===== config.mk =====
export PLATFORM = asap7
export DESIGN_NAME = alu_share_arbiter
export DESIGN_NICKNAME = d
export VERILOG_FILES = /design/src/rtl/alu_share_arbiter.sv
export SDC_FILE = /design/constraint.sdc
export NUM_CORES = 1
export LEC_CHECK = 0
export ABC_CLOCK_PERIOD_IN_PS = 304
export BUFFER_PORTS_ARGS = -buffer_cell BUFx2_ASAP7_75t_R
export CAP_MARGIN = 10
export CORE_ASPECT_RATIO = 0.8
export CORE_MARGIN = 0.75
export CORE_UTILIZATION = 35
export CORNER = TC
export CTS_BUF_LIST = BUFx8_ASAP7_75t_R
export CTS_CLUSTER_DIAMETER = 15
export DETAILED_ROUTE_END_ITERATION = 10
export PLACE_DENSITY = 0.73
export SLEW_MARGIN = 25
export SYNTH_ARGS = -nofsm -noshare
export SYNTH_HDL_FRONTEND = slang
export SYNTH_SLANG_ARGS = --single-unit

===== constraint.sdc =====
# times in ps, capacitances in fF
create_clock -name clk -period 304 [get_ports clk]
set_input_delay 60.8 -clock clk [delete_from_list [all_inputs] [get_ports clk]]
set_output_delay 60.8 -clock clk [all_outputs]
set_load 5 [all_outputs]

===== src/rtl/alu_share_arbiter.sv =====
// Arbitrates two requesters onto the shared 8-bit ALU; ALU_ARB_RR_EN selects round robin over fixed priority.
// Latency: accept at edge T, operands registered after T, response registered after T+1.
// Backpressure: no request is accepted while a response waits on rsp_ready.
module alu_share_arbiter (
  input  logic       clk,
  input  logic       rst,
  input  logic       req0_valid,
  output logic       req0_ready,
  input  logic [7:0] req0_a,
  input  logic [7:0] req0_b,
  input  logic [2:0] req0_op,
  input  logic       req1_valid,
  output logic       req1_ready,
  input  logic [7:0] req1_a,
  input  logic [7:0] req1_b,
  input  logic [2:0] req1_op,
  output logic [7:0] alu_a,
  output logic [7:0] alu_b,
  output logic [2:0] alu_op,
  input  logic [7:0] alu_y,
  input  logic       alu_c,
  input  logic       alu_z,
  input  logic       alu_n,
  input  logic       alu_v,
  output logic       rsp_valid,
  input  logic       rsp_ready,
  output logic       rsp_id,
  output logic [7:0] rsp_y,
  output logic       rsp_c,
  output logic       rsp_z,
  output logic       rsp_n,
  output logic       rsp_v
);

  typedef enum logic [1:0] {IDLE = 2'd0, EXEC = 2'd1, RESP = 2'd2} state_t;

  state_t state, state_nxt;
  logic   can_accept;
  logic   pick1;
  logic   hs;

`ifdef ALU_ARB_RR_EN
  // Remembers the last granted port; starts at 1 so port 0 wins first.
  logic last_grant;

  always_ff @(posedge clk or posedge rst) begin
    if (rst) last_grant <= 1'b1;
    else if (hs) last_grant <= pick1;
  end

  assign pick1 = req1_valid & (~req0_valid | ~last_grant);
`else
  assign pick1 = req1_valid & ~req0_valid;
`endif

  assign can_accept = ~rst & ((state == IDLE) | ((state == RESP) & rsp_ready));
  assign req0_ready = can_accept & req0_valid & ~pick1;
  assign req1_ready = can_accept & pick1;
  assign hs         = req0_ready | req1_ready;

  always_ff @(posedge clk or posedge rst) begin
    if (rst) state <= IDLE;
    else     state <= state_nxt;
  end

  always_comb begin
    state_nxt = state;
    case (state)
      IDLE:    if (hs) state_nxt = EXEC;
      EXEC:    state_nxt = RESP;
      RESP:    if (rsp_ready) state_nxt = hs ? EXEC : IDLE;
      default: state_nxt = IDLE;
    endcase
  end

  always_ff @(posedge clk or posedge rst) begin
    if (rst) begin
      alu_a     <= 8'h00;
      alu_b     <= 8'h00;
      alu_op    <= 3'd0;
      rsp_id    <= 1'b0;
      rsp_valid <= 1'b0;
      rsp_y     <= 8'h00;
      rsp_c     <= 1'b0;
      rsp_z     <= 1'b0;
      rsp_n     <= 1'b0;
      rsp_v     <= 1'b0;
    end else begin
      if (hs) begin
        alu_a  <= pick1 ? req1_a  : req0_a;
        alu_b  <= pick1 ? req1_b  : req0_b;
        alu_op <= pick1 ? req1_op : req0_op;
        rsp_id <= pick1;
      end
      if (state == EXEC) begin
        rsp_valid <= 1'b1;
        rsp_y     <= alu_y;
        rsp_c     <= alu_c;
        rsp_z     <= alu_z;
        rsp_n     <= alu_n;
        rsp_v     <= alu_v;
      end else if ((state == RESP) && rsp_ready) begin
        rsp_valid <= 1'b0;
      end
    end
  end

endmodule


Yosys cells after proc, flatten, opt, wreduce, memory -nomap -nowiden
Index checks and enable logic that the tools add are counted.
W data, S select, Z words.
Operators by class
  eq/ne operators: 4
  multiplexer cells: 9
  bitwise operators: 11
  reductions and logical operators: 4
Operators by type and width (count)
  $mux W8: 2
  $and A1 B1 Y1: 6
  $pmux W2 S3: 1
  $mux W2: 2
  $ne A2 B2 Y1 const B: 2
  $mux W1: 3
  $mux W3: 1
  $not A1 Y1: 3
  $eq A2 B1 Y1 const B: 1
  $eq A2 B2 Y1 const B: 1
  $logic_not A2 Y1: 1
  $or A1 B1 Y1: 2
  $reduce_and A2 Y1: 1
  $reduce_bool A2 Y1: 1
  $logic_and A1 B1 Y1: 1
Word-level totals
  bits in registers: 35
  input bits: 55
  output and inout bits: 35
  logic and storage cells: 39

Depth between registers and ports, before layout
Gate-level depths: netlist of the first run.
  word-level depth: 10
  depth in mapped cells: 6
  mapped depth without buffers: 4

Worst setup path after synthesis of the first run
No wires, ideal clock.
  path kind: input port to output port
  start: input rst
  end: output req1_ready
  arrival time: 271.5 ps
  required time: 243.2 ps
  slack: -28.3 ps
  cell stages on the path: 3
  buffers on the path: 0
  cells stage by stage: INVx1 OA211x2 AND3x1
Between the ends
  word-level cells in the longest chain between the ends: 3
RTL lines
  start, declared: RTL line 6  | input logic rst,
  $not A1 Y1: RTL line 56  | assign can_accept = ~rst & ((state == IDLE) | ((state == RESP) & rsp_ready));
  $and A1 B1 Y1: RTL line 56
  $and A1 B1 Y1: RTL line 58  | assign req1_ready = can_accept & pick1;
  end, declared: RTL line 13  | output logic req1_ready,
No other way between the ends.

Worst setup path in the final report of the first run
  start: register state[0]
  end: output req0_ready
Between the ends
  word-level cells in the longest chain between the ends: 6
  elaborated cells on any way between the ends: 7
  classes of those cells: eq/ne (1); bitwise (5); reduce/logical (1)
RTL lines
  start, declared: RTL line 37  | state_t state, state_nxt;
  start signal, assigned: RTL line 63  | else state <= state_nxt;
  $eq A2 B2 Y1: RTL line 56
  $and A1 B1 Y1: RTL line 56
  $or A1 B1 Y1 (*): RTL line 56
  $and A1 B1 Y1 (*): RTL line 56
  $and A1 B1 Y1 (*) (2 in a row): RTL line 57  | assign req0_ready = can_accept & req0_valid & ~pick1;
  end, declared: RTL line 8  | output logic req0_ready,
Every way passes the cells marked *; elsewhere a longest branch is shown, timed or not.

==> run_results.csv, run 1 <==
group,metric,value,unit
logic_synthesis,netlist_top_cells_area,"DFFASRHQNx1 49%, OA21x2 12%, AO21x1 10%",
pwr,vdd_drop_max,5.04,mV
worst_setup_path,cp.required,243,ps
final_layout,final.fill_count,421,
clocking,cts_tree,"built",
timing,maxSlewViolCount,0,
final_layout,drive_gt1_share,42.8,%
run,maxCapViolations,0,
final_layout,syn2layout_area_growth,37.3,%
logic_synthesis,seq_area_frac_synth,49.2,%
timing,layout_min_cycle_time,278,ps
logic_synthesis,synth.distinct_cells,16,
pwr,p_per_area,15400,nW/um^2
route,wl_per_cell,1.49,um
worst_setup_path,worst_path_dominant_cell_family,"flip-flops",
status,status,"finished clean",
clocking,cts_buffers,5,
global_routing,grt.overflow.total,0,
worst_setup_path,crit_path_top_delay_cell,"DFFASRHQNx1",
timing,slew_headroom,66.9,%
final_layout,fin_nets,381,
pwr,p_leak,25.1,nW
worst_setup_path,crit_chain,"OA211x2 > AND2x2 > BUFx2",
logic_synthesis,syn_inst,201,
timing,tightest_slew,106,ps
worst_setup_path,crit_buf_inv,1,
timing,setup_viol,0,
placement,gp_congestion,0.540,
floorplanning,num_rows,28,
timing,final-hold-violation-count,0,
worst_setup_path,setup.worst_path.end_class,"output port",
route,ant_nets,0,
global_routing,grt_pass1_wl,929,um
floorplanning,die_h,9.35,um
route,drt_wl_total,572,um
timing,tns,0,ps
route,num_vias,2126,
worst_setup_path,cp.arrival,217,ps
final_layout,diodes,0,
placement,io_buffer_count,89,
pwr,totalPowerFinal,569,uW
placement,dp_hpwl,441,um
route,drt-initial-drc-count,39,
floorplanning,start_util,36.5,%
floorplanning,die-area,106,um^2
floorplanning,ios,90,
logic_synthesis,yosysTopAreaCell,"DFFASRHQNx1",
route,route.detailed.drc,0,
clocking,cts_setup_buffers,0,
timing,max_clock_freq,3.60,GHz
timing,post-route-period-util,91.3,%
timing,rsz0062_at_grt,"no",
clocking,ctsHoldBuffers,0,
final_layout,post-route-util,50.2,%
route,routed_via_density,5.55,
clocking,cts_max_level,2,
global_routing,gr-usage-all-layers,6.85,%
clocking,root_buffer,"BUFx8",
global_routing,grt_max_degree,40,
clocking,cts_resized,0,
logic_synthesis,syn_area,27.0,um^2
clocking,clockBufferDepth,2,
floorplanning,die_w,11.3,um
clocking,clk_latency,47,ps
route,first_pass_iters,3,
floorplanning,design.core.area,73.9,um^2
worst_setup_path,max_stage_delay,64,ps
final_layout,final_common_cell,"BUFx2",
logic_synthesis,yosys_warnings,1,
worst_hold_path,worstHoldPathType,"in2reg",
logic_synthesis,ys_ff_latch,35,
worst_setup_path,cp-start-kind,"flop",
clocking,clk_pin_slew_worst_paths,16,ps
worst_setup_path,crit_type,"reg2out",
worst_setup_path,critPathMaxFanout,3,
clocking,clock-sinks,35,
global_routing,grt_pass1_vias,2193,
final_layout,mostFrequentLayoutCells,"89 x BUFx2, 37 x INVx1, 35 x DFFASRHQNx1, 35 x TIEHIx1",
worst_setup_path,r2r_setup_slack,65,ps
timing,fin_skew,2.02,ps
logic_synthesis,syn_area_per_cell,0.134,um^2
logic_synthesis,synth_top_area_share,49.2,%
path summary, 6_finish.rpt:
check / start / to / depth (start not counted)
hold reg to reg: rsp_valid / rsp_valid / 1
setup / recovery: state[0] / req0_ready / 3
max in group asynchronous: rst / rsp_n / 3
min in group asynchronous: rst / alu_a[7] / 3
hold / removal: alu_n / rsp_n / 2
setup reg to reg: state[1] / alu_a[1] / 5
stage by stage:
step	setup slack, ps	cell area [um^2]	hold slack [ps]	instances
2_1_floorplan	35.7	28.5	56.1	235
3_3_place_gp	63.1	36.0	58.5	375
4_1_cts	26.2	37.1	36.3	383
3_5_place_dp	60.4	36.0	59.2	375
5_1_grt	21.1	37.1	35.5	383
6_report	26.5	37.1	36.9	383
synth_stat cells:
cell and instances:
AND2x2 1, AND3x1 21, AO21x1 31, AOI21x1 2
BUFx12f 2, BUFx2 9, BUFx6f 2, DFFASRHQNx1 35
INVx1 38, NAND2x1 22, NOR2x1 3, OA211x2 1
OA21x2 31, OR3x1 1, OR4x2 1, TIEHIx1 1
where the power goes:
group,switching [mW],internal [mW],leakage (nW)
Sequential,0.0215,0.183,6.52
Clock,0.0511,0.0601,1.45
Combinational,0.144,0.110,17.1
cell type report:
class | count | area [um^2] | area share [%]
inverters | 38 | 1.68 | 4.52
tie cells | 35 | 1.53 | 4.13
clock inverters | 3 | 0.233 | 0.629
clock buffers | 5 | 0.875 | 2.36
multi-input cells | 114 | 10.5 | 28.4
well taps | 56 | 1.63 | 4.41
flip-flops and latches | 35 | 13.3 | 35.8
repair buffers | 97 | 7.30 | 19.7
cell families after synthesis:
kind of cell           share of synthesized area (%)
buffers and inverters                           11.6
AND/OR/NAND/NOR                                 16.0
AO/OA/AOI/OAI                                   23.1
other                                          0.162
flip-flops                                      49.2
layer usage:
| metal | up-vias | wire (um) | GRT usage (%) | share of wire [%] |
|---|---|---|---|---|
| M1 | 855 | - | - | - |
| M2 | 1088 | 214 | 14.5 | 37 |
| M3 | 141 | 253 | 13.1 | 44 |
| M4 | 42 | 77 | 3.59 | 13 |
| M5 | 0 | 27 | 2.48 | 4.7 |
| M6 | 0 | 0 | 0 | 0 |
| M7 | - | 0 | 0 | 0 |
registers in the layout, indices dropped and copies added, names as in the netlist, 2 cells and up:
register and count:
alu_a 8, alu_b 8, alu_op 3, rsp_y 8, state 2
Note: power is estimated with default switching activity, not from simulation.
==> run 2, diff against run 1 <==
Settings changed: ABC_AREA set to 1, ABC_CLOCK_PERIOD_IN_PS 304 to 231, GPL_ROUTABILITY_DRIVEN set to 0, PLACE_DENSITY 0.73 to 0.71.
Clock period 304 ps to 231 ps, I/O delays scaled along.
==> run_results.csv, run 2 <==
group,metric,value,unit
pwr,totalPowerFinal,755,uW
final_layout,diodes,0,
worst_setup_path,setup.worst_path.end_class,"output port",
worst_hold_path,hold_path_depth,2,
worst_setup_path,worst_path_dominant_cell_family,"flip-flops",
worst_setup_path,cp.required,185,ps
worst_setup_path,cp-start-kind,"flop",
logic_synthesis,synth_top_area_share,40.9,%
status,violations,"setup timing",
logic_synthesis,synth.distinct_cells,20,
logic_synthesis,yosys.cell_count.top_type,"NAND2x1",
floorplanning,num_rows,31,
logic_synthesis,async_flop_share,100,%
timing,layout_min_cycle_time,249,ps
route,ant_nets,0,
timing,tns,-35.8,ps
clocking,clockBufferDepth,2,
clocking,cts_tree,"built",
global_routing,grt_max_degree,36,
timing,max_clock_freq,4.02,GHz
timing,slew_headroom,66.9,%
status,status,"complete, but fails checks",
worst_setup_path,r2r_setup_slack,0.05,ps
global_routing,grt_pass1_vias,2281,
logic_synthesis,seq_area_frac_synth,40.9,%
placement,post-place-ws,15.4,ps
worst_setup_path,critPathMaxFanout,3,
pwr,vdd_drop_max,7.17,mV
worst_setup_path,crit_path_top_delay_cell,"DFFASRHQNx1",
placement,dp_hpwl,478,um
clocking,clock-sinks,35,
route,wl_per_cell,1.42,um
global_routing,grt_pass1_wl,1000,um
logic_synthesis,syn_inst,239,
final_layout,syn2layout_area_growth,37.4,%
floorplanning,die-area,124,um^2
placement,io_buffer_count,89,
route,drt_wl_total,627,um
clocking,clk_latency,47,ps
worst_setup_path,r2r_end,"alu_op[0]",
worst_hold_path,whs_endpoint,"rsp_y[2]",
route,routed_via_density,5.27,
worst_setup_path,r2r_start,"state[1]",
timing,fin_skew,1.55,ps
run,maxCapViolations,0,
clocking,ctsHoldBuffers,0,
pwr,p_leak,30.8,nW
clocking,clk_pin_slew_worst_paths,16,ps
final_layout,final_common_cell,"BUFx2",
timing,rsz0062_at_grt,"yes",
timing,final-hold-violation-count,0,
worst_setup_path,crit_chain,"NAND2x2 > NOR2x2 > AND2x2 > BUFx6f",
logic_synthesis,ys_ff_latch,35,
logic_synthesis,synthTopCellsByCount,"68 x NAND2x1, 37 x INVx1, 35 x DFFASRHQNx1",
final_layout,largestRegisters,"alu_a: 8 flops, alu_b: 8 flops, rsp_y: 8 flops",
worst_setup_path,cp.arrival,203,ps
final_layout,post-route-util,49.5,%
route,num_vias,2323,
route,drt-initial-drc-count,15,
floorplanning,die_w,12.3,um
logic_synthesis,netlist_top_cells_area,"DFFASRHQNx1 41%, NAND2x1 18%, NAND2x2 13%",
worst_hold_path,worstHoldPathType,"in2reg",
global_routing,grt.overflow.total,0,
final_layout,mostFrequentLayoutCells,"87 x BUFx2, 65 x NAND2x1, 36 x INVx1",
floorplanning,die_h,10.1,um
logic_synthesis,syn_area_per_cell,0.136,um^2
timing,setup_viol,2,
worst_setup_path,crit_buf_inv,1,
route,first_pass_iters,2,
timing,post-route-period-util,108,%
timing,tightest_slew,106,ps
timing,maxSlewViolCount,0,
clocking,cts_buffers,5,
logic_synthesis,yosys_warnings,1,
logic_synthesis,yosysTopAreaCell,"DFFASRHQNx1",
route,route.detailed.drc,0,
global_routing,gr-usage-all-layers,6.24,%
floorplanning,design.core.area,89.9,um^2
logic_synthesis,yosys_most_used_dff,"DFFASRHQNx1",
worst_setup_path,max_stage_delay,69,ps
worst_hold_path,min_from,"alu_y[2]",
final_layout,drive_gt1_share,41.7,%
worst_setup_path,crit_type,"reg2out",
floorplanning,start_util,36.1,%
clocking,cts_max_level,2,
clocking,root_buffer,"BUFx8",
timing,setup_ws,-18.0,ps
logic_synthesis,syn_area,32.4,um^2
floorplanning,ios,90,
worst_setup_path,r2r_cells,6,
final_layout,fin_nets,433,
pwr,p_per_area,16900,nW/um^2
run 2: cell types whose count changed in the layout (fill, tap and decap cells not counted), sizes merged:
cell,before,now
NOR2,3,16
AND3,21,1
OA21,31,0
BUF,102,116
OAI21,0,21
AOI211,0,1
OA211,1,0
AOI21,2,1
OR3,1,0
INV,41,42
OR4,1,0
NAND2,22,97
AO21,31,13
run 2: worst max-delay path by stage:
stage / startpoint / to / slack, ps / depth (start not counted)
6_report: state[0] / req0_ready / -18 / 4
4_1_cts: state[0] / req1_ready / -20 / 5
2_1_floorplan: state[0] / alu_a[7] / 5 / 7
5_1_grt: state[0] / req1_ready / -27 / 5
3_3_place_gp: req1_valid / alu_b[4] / 17 / 8
3_5_place_dp: req1_valid / alu_a[7] / 15 / 8
run 2: layout make-up:
type	count	area [um^2]
fill	488	45.4
multi-input combinational	151	16.0
sequential	35	13.3
timing repair buffer	111	9.08
tap	62	1.81
inverter	39	1.78
tie	35	1.53
clock buffer	5	0.875
clock inverter	3	0.233
run 2: cells by family (layout without fill, tap and decap cells):
logic type	Yosys count	count (layout)	share of synthesized area (%)
simple gates	115	115	36.8
buf+inv	52	158	10.2
compound gates	36	36	12.0
flops	35	35	40.9
other cells	1	35	0.135
run 2: routing by layer:
metal | vias up | track usage (%) | routed length (um)
M1 | 944 | - | -
M2 | 1205 | 13.3 | 244
M3 | 131 | 12.2 | 293
M4 | 43 | 3.10 | 63
M5 | 0 | 1.87 | 25
M6 | 0 | 0 | 0
M7 | - | 0 | 0
run 2: through the flow:
step,std cells,area (um^2),hold slack [ps]
4_1_cts,437,43.8,19.7
6_report,441,44.6,19.3
5_1_grt,441,44.6,18.0
2_1_floorplan,273,33.9,43.8
3_3_place_gp,425,42.1,57.7
3_5_place_dp,425,42.1,57.7
run 2: repair_timing:
item	in CTS	in global routing
setup endpoints to repair	2	21
gates cloned	0	4
gates resized for setup	8	15
hold endpoints to repair	0	0
pin swaps	5	13
setup buffers	4	0
run 2: where the power goes:
part | leakage (nW) | internal, mW | total (mW) | switching, mW
logic | 23.4 | 0.137 | 0.362 | 0.225
registers | 5.91 | 0.222 | 0.247 | 0.0252
clock network | 1.45 | 0.0789 | 0.146 | 0.0671
total | 30.8 | 0.437 | 0.755 | 0.318
